--- config.mk ---
export PLATFORM = asap7
export DESIGN_NAME = digit_scan_control
export DESIGN_NICKNAME = d
export VERILOG_FILES = /design/src/rtl/digit_scan_control.sv
export SDC_FILE = /design/constraint.sdc
export NUM_CORES = 1
export LEC_CHECK = 0
export BUFFER_PORTS_ARGS = -buffer_cell BUFx4_ASAP7_75t_R
export CAP_MARGIN = 5
export CORE_ASPECT_RATIO = 0.9
export CORE_MARGIN = 0.5
export CORE_UTILIZATION = 35
export CORNER = BC
export CTS_CLUSTER_DIAMETER = 25
export DETAILED_ROUTE_END_ITERATION = 6
export PLACE_DENSITY_LB_ADDON = 0.25
export SYNTH_ARGS = -nofsm -noshare
export SYNTH_HDL_FRONTEND = slang
export SYNTH_SLANG_ARGS = --single-unit
--- constraint.sdc ---
# times in ps, capacitances in fF
create_clock -name clk -period 210 [get_ports clk]
set_input_delay 10.5 -clock clk [delete_from_list [all_inputs] [get_ports clk]]
set_output_delay 10.5 -clock clk [all_outputs]
set_load 5 [all_outputs]
--- src/rtl/digit_scan_control.sv ---
// rtl/digit_scan_control.sv - six-digit multiplexed 7-segment scan with ghost blanking and field blink
// Optional leading-zero blanking of digit 5 is enabled by defining DIGIT_SCAN_LEADING_ZERO_BLANK_EN.
module digit_scan_control (
    input  logic        clk,
    input  logic        reset,
    input  logic        scan_en,
    input  logic        blink_en,
    input  logic [2:0]  adjust_mode,
    input  logic [23:0] digits,
    output logic [5:0]  digit_sel,
    output logic [6:0]  seg
);

    logic [2:0] idx;
    logic       bp;
    logic [2:0] mode_q;

    logic [3:0] cur_digit;
    logic [6:0] seg_dec;
    logic       in_field;
    logic       lz_blank;
    logic [6:0] seg_next;
    logic [5:0] sel_next;

    always_comb begin
        cur_digit = 4'd0;
        case (idx)
            3'd0: cur_digit = digits[3:0];
            3'd1: cur_digit = digits[7:4];
            3'd2: cur_digit = digits[11:8];
            3'd3: cur_digit = digits[15:12];
            3'd4: cur_digit = digits[19:16];
            3'd5: cur_digit = digits[23:20];
            default: cur_digit = 4'd0;
        endcase
    end

    always_comb begin
        seg_dec = 7'h00;
        case (cur_digit)
            4'd0: seg_dec = 7'h3F;
            4'd1: seg_dec = 7'h06;
            4'd2: seg_dec = 7'h5B;
            4'd3: seg_dec = 7'h4F;
            4'd4: seg_dec = 7'h66;
            4'd5: seg_dec = 7'h6D;
            4'd6: seg_dec = 7'h7D;
            4'd7: seg_dec = 7'h07;
            4'd8: seg_dec = 7'h7F;
            4'd9: seg_dec = 7'h6F;
            default: seg_dec = 7'h00;
        endcase
    end

    // Field membership uses the registered mode so a mode change first clears bp.
    always_comb begin
        in_field = 1'b0;
        case (mode_q)
            3'd1: in_field = (idx == 3'd5) || (idx == 3'd4);
            3'd2: in_field = (idx == 3'd3) || (idx == 3'd2);
            3'd3: in_field = (idx == 3'd1) || (idx == 3'd0);
            default: in_field = 1'b0;
        endcase
    end

    always_comb begin
`ifdef DIGIT_SCAN_LEADING_ZERO_BLANK_EN
        lz_blank = (idx == 3'd5) && (cur_digit == 4'd0) && (mode_q != 3'd1);
`else
        lz_blank = 1'b0;
`endif
        sel_next = 6'(1) << idx;
        seg_next = (bp && in_field) || lz_blank ? 7'h00 : seg_dec;
    end

    always_ff @(posedge clk) begin
        if (reset) begin
            idx       <= 3'd0;
            bp        <= 1'b0;
            mode_q    <= 3'd0;
            digit_sel <= 6'b0;
            seg       <= 7'b0;
        end else begin
            mode_q <= adjust_mode;
            if (adjust_mode != mode_q)
                bp <= 1'b0;
            else if (blink_en)
                bp <= ~bp;
            if (scan_en)
                idx <= (idx == 3'd5) ? 3'd0 : idx + 3'd1;
            // A strobe blanks the following cycle so the old segments never ghost onto the new digit.
            if (scan_en) begin
                digit_sel <= 6'b0;
                seg       <= 7'b0;
            end else begin
                digit_sel <= sel_next;
                seg       <= seg_next;
            end
        end
    end

endmodule

--- asap7_excerpts/config.mk ---
# Excerpt of asap7/config.mk
# A value set with ?= is a default, which the design's own settings replace.
export DONT_USE_CELLS          = *x1p*_ASAP7* *xp*_ASAP7*
export DONT_USE_CELLS          += SDF* ICG*
export MIN_ROUTING_LAYER       ?= M2
export MIN_CLK_ROUTING_LAYER   ?= M4
export MAX_ROUTING_LAYER       ?= M7
--- asap7_excerpts/tech.lef ---
# Excerpt of asap7/lef/asap7_tech_1x_201209.lef
LAYER M2
  TYPE ROUTING ;
  DIRECTION HORIZONTAL ;
  WIDTH 0.018 ;
  PITCH 0.045 0.036 ;
END M2
LAYER M3
  TYPE ROUTING ;
  DIRECTION VERTICAL ;
  PITCH 0.036 ;
  WIDTH 0.018 ;
END M3
LAYER M4
  TYPE ROUTING ;
  DIRECTION HORIZONTAL ;
  PITCH 0.048 ;
  WIDTH 0.024 ;
END M4
LAYER M5
  TYPE ROUTING ;
  DIRECTION VERTICAL ;
  PITCH 0.048 ;
  WIDTH 0.024 ;
END M5
LAYER M6
  TYPE ROUTING ;
  DIRECTION HORIZONTAL ;
  PITCH 0.064 ;
  WIDTH 0.032 ;
END M6
LAYER M7
  TYPE ROUTING ;
  DIRECTION VERTICAL ;
  PITCH 0.064 ;
  WIDTH 0.032 ;
  TYPE ROUTING ;
  DIRECTION VERTICAL ;
END M7
# Excerpt of asap7/lef/asap7sc7p5t_28_R_1x_220121a.lef
SITE asap7sc7p5t
  CLASS CORE ;
  SIZE 0.054 BY 0.270 ;
END asap7sc7p5t
--- asap7_excerpts/setRC.tcl ---
# Excerpt of asap7/setRC.tcl
# kohm/um and fF/um, for estimates until the routed wires are extracted.
set_layer_rc -layer M2 -resistance 4.62311E-02 -capacitance 1.84542E-01
set_layer_rc -layer M3 -resistance 3.63251E-02 -capacitance 1.53955E-01
set_layer_rc -layer M4 -resistance 2.03083E-02 -capacitance 1.89434E-01
set_layer_rc -layer M5 -resistance 1.93005E-02 -capacitance 1.71593E-01
set_layer_rc -layer M6 -resistance 1.18619E-02 -capacitance 1.76146E-01
set_layer_rc -layer M7 -resistance 1.25311E-02 -capacitance 1.47030E-01
set_wire_rc -signal -resistance 3.23151E-02 -capacitance 1.73323E-01
set_wire_rc -clock -resistance 5.13971E-02 -capacitance 1.44549E-01
--- asap7_excerpts/cells.lib ---
/* Parts of the Liberty data used for synthesis and timing (excerpt, values as in the source).
   Cells: for some kinds of gate, the type with the most total area after synthesis (run 1). Some
   cells of the worst setup path after layout (run 1) are included. Some of that path's arcs have
   their delay table, in full. The other tables are samples, cut to their first index points. Units
   and nominal conditions, the same in each file, are given once. Other cells, attributes and tables
   are omitted. */
/* asap7/lib/NLDM/asap7sc7p5t_AO_RVT_FF_nldm_211120.lib.gz */
library (asap7sc7p5t_AO_RVT_FF_nldm_211120) {
  delay_model : table_lookup;
  capacitive_load_unit (1,ff);
  leakage_power_unit : "1pW";
  time_unit : "1ps";
  voltage_unit : "1V";
  input_threshold_pct_fall : 50;
  input_threshold_pct_rise : 50;
  nom_temperature : 0;
  nom_voltage : 0.77;
  output_threshold_pct_fall : 50;
  output_threshold_pct_rise : 50;
  slew_lower_threshold_pct_fall : 10;
  slew_lower_threshold_pct_rise : 10;
  slew_upper_threshold_pct_fall : 90;
  slew_upper_threshold_pct_rise : 90;
  operating_conditions (PVT_0P77V_0C) {
    process : 1;
    temperature : 0;
    voltage : 0.77;
  }
  cell (AO21x1_ASAP7_75t_R) {
    area : 0.08748;
    leakage_power () {
      value : 82.0151;
    }
    pin (Y) {
      direction : output;
      function : "(A1 * A2) + (B)";
    }
    pin (A1) {
      direction : input;
      capacitance : 0.620008;
    }
    pin (A2) {
      direction : input;
      capacitance : 0.634173;
    }
    pin (B) {
      direction : input;
      capacitance : 0.634463;
    }
  }
}
/* asap7/lib/NLDM/asap7sc7p5t_INVBUF_RVT_FF_nldm_220122.lib.gz */
library (asap7sc7p5t_INVBUF_RVT_FF_nldm_211120) {
  cell (INVx1_ASAP7_75t_R) {
    area : 0.04374;
    leakage_power () {
      value : 32.6162;
    }
    pin (Y) {
      direction : output;
      function : "!A";
    }
    pin (A) {
      direction : input;
      capacitance : 0.683716;
    }
  }
}
/* asap7/lib/NLDM/asap7sc7p5t_SIMPLE_RVT_FF_nldm_211120.lib.gz */
library (asap7sc7p5t_SIMPLE_RVT_FF_nldm_250407) {
  lu_table_template (delay_template_7x7) {
    variable_1 : input_net_transition;
    variable_2 : total_output_net_capacitance;
  }
  power_lut_template (power_template_7x7) {
    variable_1 : input_transition_time;
    variable_2 : total_output_net_capacitance;
  }
  cell (AND2x2_ASAP7_75t_R) {
    area : 0.08748;
    cell_leakage_power : 91.3895;
    leakage_power () {
      value : 91.3895;
    }
    pin (Y) {
      direction : output;
      function : "(A * B)";
      internal_power () {
        related_pin : "B";
        rise_power (power_template_7x7) {
          index_1 ("5, 10");
          index_2 ("1.44, 2.88");
          values ( \
            "0.577474, 0.596758", \
            "0.568742, 0.585598" \
          );
        }
      }
    }
    pin (A) {
      direction : input;
      capacitance : 0.565527;
    }
    pin (B) {
      direction : input;
      capacitance : 0.577011;
    }
  }
  cell (AND3x1_ASAP7_75t_R) {
    area : 0.08748;
    pin (Y) {
      direction : output;
      function : "(A * B * C)";
      timing () {
        related_pin : "B";
        timing_sense : positive_unate;
        timing_type : combinational;
        cell_fall (delay_template_7x7) {
          index_1 ("5, 10, 20, 40, 80, 160, 320");
          index_2 ("0.72, 1.44, 2.88, 5.76, 11.52, 23.04, 46.08");
          values ( \
            "10.8454, 12.7687, 16.2732, 23.0114, 36.3537, 62.9726, 116.187", \
            "12.4947, 14.4225, 17.9346, 24.6822, 38.0235, 64.6579, 117.846", \
            "15.1641, 17.1399, 20.6945, 27.4595, 40.8074, 67.4398, 120.656", \
            "18.8253, 20.8739, 24.4796, 31.3095, 44.6898, 71.3303, 124.556", \
            "23.7961, 25.9827, 29.6995, 36.5348, 49.9516, 76.6441, 129.84", \
            "30.5051, 32.9509, 36.8865, 43.797, 57.201, 83.882, 137.18", \
            "39.6131, 42.4419, 46.8065, 54.0405, 67.4472, 94.164, 147.423" \
          );
        }
      }
    }
    pin (A) {
      direction : input;
      capacitance : 0.653322;
    }
    pin (B) {
      direction : input;
      capacitance : 0.612447;
    }
    pin (C) {
      direction : input;
      capacitance : 0.645417;
    }
  }
  cell (NOR2x2_ASAP7_75t_R) {
    area : 0.1458;
    pin (Y) {
      direction : output;
      function : "(!A * !B)";
      timing () {
        related_pin : "A";
        timing_sense : negative_unate;
        timing_type : combinational;
        cell_rise (delay_template_7x7) {
          index_1 ("5, 10, 20, 40, 80, 160, 320");
          index_2 ("1.44, 2.88, 5.76, 11.52, 23.04, 46.08, 92.16");
          values ( \
            "6.8297, 8.7579, 12.5229, 19.9704, 34.7929, 64.4084, 123.62", \
            "8.0315, 10.0268, 13.8147, 21.2859, 36.1249, 65.7731, 124.969", \
            "9.58337, 11.9701, 16.1739, 23.7155, 38.6001, 68.2467, 127.481", \
            "11.6661, 14.6001, 19.6314, 28.2149, 43.3857, 73.1102, 132.35", \
            "14.1402, 18.0453, 24.4266, 34.8936, 52.2971, 82.6742, 142.055", \
            "16.9904, 22.2108, 30.758, 44.065, 65.2626, 100.323, 161.283", \
            "20.6604, 27.5909, 38.731, 56.3035, 83.4551, 126.25, 196.536" \
          );
        }
      }
    }
    pin (A) {
      direction : input;
      capacitance : 2.10831;
    }
    pin (B) {
      direction : input;
      capacitance : 2.22658;
    }
  }
}
/* asap7/lib/NLDM/asap7sc7p5t_SEQ_RVT_FF_nldm_220123.lib */
library (asap7sc7p5t_SEQ_RVT_FF_nldm_220123) {
  power_lut_template (passive_power_template_7x1) {
    variable_1 : input_transition_time;
  }
  cell (DFFHQNx1_ASAP7_75t_R) {
    area : 0.2916;
    leakage_power () {
      value : 150.698;
    }
    pin (QN) {
      direction : output;
      function : "IQN";
    }
    pin (CLK) {
      direction : input;
      capacitance : 0.52201;
      internal_power () {
        when : "(!D * !QN)";
        fall_power (passive_power_template_7x1) {
          index_1 ("5, 10, 20");
          values ( \
            "0.729938, 0.724046, 0.718802" \
          );
        }
      }
    }
    pin (D) {
      direction : input;
      capacitance : 0.62135;
    }
    ff (IQN,IQNN) {
      clocked_on : "CLK";
      next_state : "!D";
    }
  }
}
Use of the excerpt's cells after synthesis (run 1)
{ "synth_cells_by_type": {"columns": ["cell_type", "count", "area_um2"], "rows": [
  ["DFFHQNx1", 20, 5.832],
  ["AND2x2", 19, 1.662],
  ["AO21x1", 16, 1.400],
  ["AND3x1", 12, 1.050],
  ["INVx1", 17, 0.744],
  ["NOR2x2", 1, 0.146],
  ["types not in the excerpt (28)", 51, 6.138],
  ["total", 136, 16.971]
]} }

Worst setup path after layout (run 1), arc by arc
With extracted wires. A load is pins plus wire; the timer also models wire resistance, so a delay can differ from the table's value at that load.
{ "layout_launch": {"path_kind": "register to register", "launch_clock_arrival_ps": 34.6} }
{ "layout_arcs": {"columns": ["cell_type", "arc", "edges", "wire_delay_in_ps", "input_transition_ps", "fanout", "load_cap_fF", "cell_delay_ps", "out_arrival_ps"], "rows": [
  ["DFFHQNx2", "CLK->QN", "rise->fall", 0.0, 28.6, 6, 5.47, 55.7, 90.3],
  ["BUFx6f", "A->Y", "fall->fall", 0.3, 28.6, 4, 3.06, 18.4, 108.9],
  ["AND3x1", "B->Y", "fall->fall", 0.1, 6.8, 1, 0.82, 11.7, 120.7],
  ["OA21x2", "A1->Y", "fall->fall", 0.1, 6.6, 1, 0.75, 16.1, 137.0],
  ["OR4x1", "D->Y", "fall->fall", 0.1, 6.3, 1, 1.45, 28.5, 165.5],
  ["BUFx6f", "A->Y", "fall->fall", 0.1, 13.8, 8, 8.30, 17.1, 182.7],
  ["NOR2x2", "A->Y", "fall->rise", 0.6, 11.3, 5, 3.39, 10.8, 194.2],
  ["OA21x2", "A2->Y", "rise->rise", 0.2, 18.0, 2, 1.41, 18.7, 213.1],
  ["AND3x2", "A->Y", "rise->rise", 0.2, 8.7, 1, 0.76, 19.4, 232.6]
]} }
{ "layout_path_end": {"arrival_time_ps": 232.6, "required_ps": 236.6, "path_slack_ps": 3.9} }

==> impl_metrics.toml, run 1 <==
[worst_setup_path]
crit_fanout = 8
crit_slowest_cell = "DFFHQNx2"
start_kind = "flip-flop"
critical_path_class = "reg -> reg"
r2r-start = "idx[0]"
arrival_ps = 233
required_ps = 237
crit_chain = "BUFx6f -> AND3x1 -> OA21x2 -> OR4x1 -> BUFx6f -> NOR2x2 -> OA21x2 -> AND3x2"
critical_path.max_stage_delay_ps = 56
crit_start = "idx[0]"
critPathCaptureType = "flip-flop"

[finish]
drive_above_1_share_pct = 56.19
areaGrowthSynthToFinish_pct = 40.81
utilization_pct = 50.59
final_nets = 226
antenna_cells = 0

[route]
drcViolationCount = 0
wl_m2_um = 138
wl_m3_um = 155
drt-total-wl_um = 329
wl_per_cell_um = 1.360
routed-wl-m4_um = 25
via_per_inst = 5.434
first_pass_iters = 5
first_iter_violations = 37
ant_nets = 0
vias = 1315

[sta]
finalCritPeriodShare_pct = 98.12
fmax_mhz = 4853
worst_pin_slew_ps = 32.84
fin_crit_ps = 206.1
fin_skew_ps = 4.065
rsz0062_at_grt = "true"
postLayoutSetupSlackWorst_ps = 3.938
slew_violations = 0
finalHoldViolations = 0
setup_viol = 0
holdWs_ps = 2.376
max-slew-margin-rel_pct = 89.74
tns_ps = 0

[logic_synthesis]
netlist_instances = 136
ys_seq_elements = 20
ys_top_cells_by_area = "DFFHQNx1 34%, AND2x2 9.8%, AO21x1 8.2%"
ys.flop_type = "DFFHQNx1"
synth_warnings = 1
synth_area_um2 = 16.97
syn-num-nets = 167
synth.largest_area_cell = "DFFHQNx1"
yosysUniqueCellTypes = 34
ys_seq_area_share_pct = 34.36
async_flop_share_pct = 0
syn_avg_cell_area_um2 = 0.1248
synth_top_area_share_pct = 34.36

[global_route]
grt_pass1_wl_um = 547
gr-usage-all-layers_pct = 6.748
m2_usage_pct = 15.30
globalRoute.busiestLayer = "M2"
grt_pass1_vias = 1350
grtUsagem4_pct = 2.007
gr-usage-m3_pct = 13.19
grt.overflow.total = 0
grt_start_max_net_pins = 13

[clock_tree]
cts_buffers = 3
clkSinkCount = 20
clk_pin_slew_ps = 29
clockBufferDepth = 2
cts_max_level = 1
cts-root-buf = "BUFx2"
cts_tree = "built"
clk_latency_ps = 35

[power]
p_leak_nw = 16.50
powerDensity_nw_per_um2 = 16520
vdd_drop_max_mv = 4.015

[run]
max_cap_violations = 0

[placed_design]
routabilityCongestion = 0.5145
hpwlAfterDp_um = 267.1
io_buffers = 43
place_ws_ps = -12.14

[floorplan]
design.core.area_um2 = 47.24
die_area_um2 = 63.43
rows = 24
die_h_um = 7.606
num_io_pins = 44
die-width_um = 8.340
initial_core_util_pct = 35.93

[run_status]
outcome = "finished, final reports clean"

[worst_hold_path]
min_from = "scan_en"
hold_class = "in -> reg"
[stage by stage]
step                      instances  total power, mW  instance area [um^2]
after floorplan                 136           0.2809                 16.97
after global placement          231           0.3217                 22.88
after detailed placement        231           0.3228                 22.88
after CTS                       241           0.3948                 23.71
after global routing            242           0.4082                 23.90
final                           242           0.3948                 23.90
[synthesized netlist by cell type (all sizes together), types with 2 or more instances]
master / n
AND2: 21
OA21: 5
AND3: 13
AOI21: 2
INV: 20
DFFHQN: 20
OR4: 2
XNOR2: 3
BUF: 6
NOR2: 2
AO22: 3
OA211: 4
XOR2: 3
AND4: 2
NAND2: 4
OR3: 4
AO21: 16
[timing repair]
action	in CTS	in global routing
setup endpoints to repair	6	5
setup buffers	3	1
endpoints found under the hold margin	3	0
pin swaps	1	5
hold buffers	3	0
resized for setup	1	4
[metal layers]
metal  vias to the layer above  share of wire (%)
M6                           0                  0
M3                          67                 47
M1                         571                  -
M2                         661                 42
M7                           -                  0
M5                           0                3.0
M4                          16                7.6
[state kept, by name, indices dropped and copies added, names as in the netlist]
register,cells
idx,3
digit_sel,6
seg,7
mode_q,3
bp,1
[logic make-up after synthesis]
| family | share of synthesized area (%) |
|---|---|
| AND/OR/NAND/NOR | 28.44 |
| AO/OA/AOI/OAI | 20.53 |
| XOR/XNOR | 5.756 |
| buffers and inverters | 10.91 |
| flip-flops | 34.36 |
[area by class of cell]
| class | instances | area [um^2] |
|---|---|---|
| clock buffers | 3 | 0.2187 |
| clock inverters | 1 | 0.07290 |
| fillers | 246 | 23.34 |
| inverters | 20 | 0.9914 |
| multi-input cells | 90 | 9.302 |
| flip-flops and latches | 20 | 5.847 |
| well taps | 48 | 1.400 |
| repair buffers | 60 | 6.065 |
[path summary, 6_finish.rpt]
| kind | cells past startpoint | to | slack [ps] |
|---|---|---|---|
| min | 3 | idx[0] | 2 |
| max | 8 | seg[3] | 4 |
| min reg2reg | 2 | bp | 67 |
| max reg2reg | 8 | seg[3] | 4 |
[worst max-delay path: cells and delay by family (launching register included)]
family / cells / cell delay (ps)
simple gates: 4 / 70
buf+inv: 2 / 35
compound gates: 2 / 35
flops: 1 / 56
[report_power, final]
| group | total (mW) | switching (mW) | internal (mW) | leakage, nW |
|---|---|---|---|---|
| clock network | 0.0695 | 0.0473 | 0.0222 | 0.179 |
| registers | 0.160 | 0.00511 | 0.155 | 3.29 |
| logic | 0.165 | 0.0703 | 0.0946 | 13.0 |
[cells in the final DEF, fill, tap and decap left out, types with 3 or more instances in the layout]
cell type	netlist	routed
AND2x2	19	19
AND3x1	12	12
AO21x1	16	15
BUFx2	0	6
BUFx3	2	10
BUFx4	0	43
BUFx6f	3	4
DFFHQNx1	20	19
INVx1	17	17
NAND2x1	4	4
OA211x2	4	4
OA21x2	5	5
OR3x1	3	3
XOR2x2	3	3
Power figures use the tool's default switching activity.
==> inputs of run 2 (changes only) <==
CORE_UTILIZATION = 51   (was 35)
clock period = 195 ps   (was 210 ps; I/O delays follow)
==> run 2 against run 1 <==
Compared with the run above: the flow now finishes with violations (negative setup slack); clock power increased by 9.6%; final cell count shrank 1.2%; clock-buffer cell count unchanged; register-to-register slack worse by 11 ps; first-iteration DRC count rose by 24%; final area increased by 1.7%; fmax increased by 1.9%; non-clock buffer count grew 5; via count increased by 1.4%; largest power group unchanged; highest routed layer unchanged.
==> impl_metrics.toml, run 2 (synthesized netlist as in run 1, its figures left out) <==
[route]
ant_nets = 0
first_iter_violations = 46
via_per_inst = 5.582
wl_per_cell_um = 1.272
drcViolationCount = 0
drt-total-wl_um = 304
vias = 1334
first_pass_iters = 3

[floorplan]
num_io_pins = 44
die-width_um = 7.080
design.core.area_um2 = 32.37
initial_core_util_pct = 52.43
rows = 20
die_area_um2 = 45.82
die_h_um = 6.472

[worst_setup_path]
start_kind = "flip-flop"
crit_slowest_cell = "DFFHQNx2"
endpoint = "seg[6]"
worst-r2r-setup-slack_ps = -7
arrival_ps = 232
crit_start = "idx[0]"
timing.rr.end = "seg[6]"
critPathBufInv = 1
crit_chain = "AND2x2 -> AO21x1 -> AND2x2 -> OR4x1 -> BUFx6f -> NOR2x2 -> OA21x2 -> OA211x2"
ff2ff_path_depth = 8
crit_fanout = 8
critical_path_class = "reg -> reg"
cp_common_cell = "AND2x2"
cp.depth = 8
r2r-start = "idx[0]"
required_ps = 225
critPathCaptureType = "flip-flop"
critical_path.max_stage_delay_ps = 56
cpLargestDelayFamily = "simple AND/OR/NAND/NOR gates"

[worst_hold_path]
hold_class = "in -> reg"

[clock_tree]
clkSinkCount = 20
clk_latency_ps = 35
cts-root-buf = "BUFx2"
cts_buffers = 3
clk_pin_slew_ps = 27
cts_max_level = 1
clockBufferDepth = 2
cts_tree = "built"

[finish]
areaGrowthSynthToFinish_pct = 43.21
drive_above_1_share_pct = 57.29
largest_register = "seg"
final_cell_mix = "43 x BUFx4, 19 x AND2x2, 18 x DFFHQNx1, 17 x INVx1, 16 x AO21x1"
final_common_cell = "BUFx4"
stdcell_count = 239
largest_reg_flops = 7
largestRegisters = "seg x7, digit_sel x6"
fin_area_um2 = 24.30
antenna_cells = 0
final_nets = 231
utilization_pct = 75.09

[global_route]
gr-usage-all-layers_pct = 8.951
grt_pass1_wl_um = 527
grt_pass1_vias = 1341
grt.overflow.total = 0
grt_start_max_net_pins = 13

[placed_design]
postPlaceCellArea_um2 = 23.46
io_buffers = 43
hpwlAfterDp_um = 256.1
numPlacedInstances = 230
place_ws_ps = -12.95
routabilityCongestion = 0.4786

[run_status]
failed_checks = "negative setup slack"
outcome = "finished, violations left"

[sta]
setup_viol = 4
fmax_mhz = 4945
worst_pin_slew_ps = 35.03
fin_skew_ps = 2.748
fin_crit_ps = 202.2
finalHoldViolations = 0
slew_violations = 0
rsz0062_at_grt = "true"
finalCritPeriodShare_pct = 103.7
max-slew-margin-rel_pct = 89.05
postLayoutSetupSlackWorst_ps = -7.239

[run]
max_cap_violations = 0

[power]
vdd_drop_max_mv = 4.872
p_leak_nw = 17.16
powerDensity_nw_per_um2 = 17860
==> run 2: changes by cell type in the layout (fill, tap and decap cells not counted), sizes merged <==
cell / previous run / this run
BUF: 63 / 68
==> run 2: worst min path at each step <==
stage,start,end,slack [ps],cells after the start
6_report,scan_en,idx[0],2,3
5_1_grt,adjust_mode[1],mode_q[1],1,3
4_1_cts,scan_en,idx[0],2,3
3_5_place_dp,adjust_mode[2],mode_q[2],31,2
3_3_place_gp,adjust_mode[2],mode_q[2],31,2
2_1_floorplan,adjust_mode[0],mode_q[0],12,1
==> run 2: tightest hold or removal path, delay by kind of cell <==
kind	cells	cell delay, ps
simple gates	2	22
buf+inv	1	17
==> run 2: routing by layer <==
metal | global-route usage [%] | wire length (um) | share of wire, %
M2 | 18.47 | 112 | 37
M3 | 19.25 | 155 | 51
M4 | 2.668 | 23 | 7.6
M5 | 3.254 | 13 | 4.3
M6 | 0 | 0 | 0
M7 | 0 | 0 | 0
==> run 2: metrics by stage <==
step                      TNS (ps)  hold WS, ps  total power, mW
after floorplan             -6.856        11.90           0.3025
after global placement      -27.83        30.60           0.3561
after detailed placement    -45.40        30.84           0.3587
after CTS                   -16.15        1.603           0.4336
after global routing        -42.54        1.126           0.4460
final                       -15.88        1.892           0.4341
==> run 2: final cells by class <==
cell class                      count  area, um^2
Timing Repair Buffer               65       6.678
Multi-Input combinational cell     90       9.287
Inverter                           20       1.021
Clock buffer                        3      0.2187
Clock inverter                      1     0.07290
Tap cell                           40       1.166
Sequential cell                    20       5.861
Fill cell                         176       8.063
==> run 2: power breakdown <==
group          leakage [nW]  total [mW]  switching, mW  internal (mW)
clock                 0.179      0.0762         0.0523         0.0240
sequential             3.33       0.174        0.00612          0.167
combinational          13.6       0.184         0.0765          0.108
==> run 2: what timing repair did <==
item,4_1_cts,5_1_grt
hold endpoints to repair,3,0
setup endpoints to repair,5,6
pin swaps,2,3
gates cloned,0,0
resized for setup,3,4
setup buffers,2,0
hold buffers,3,0
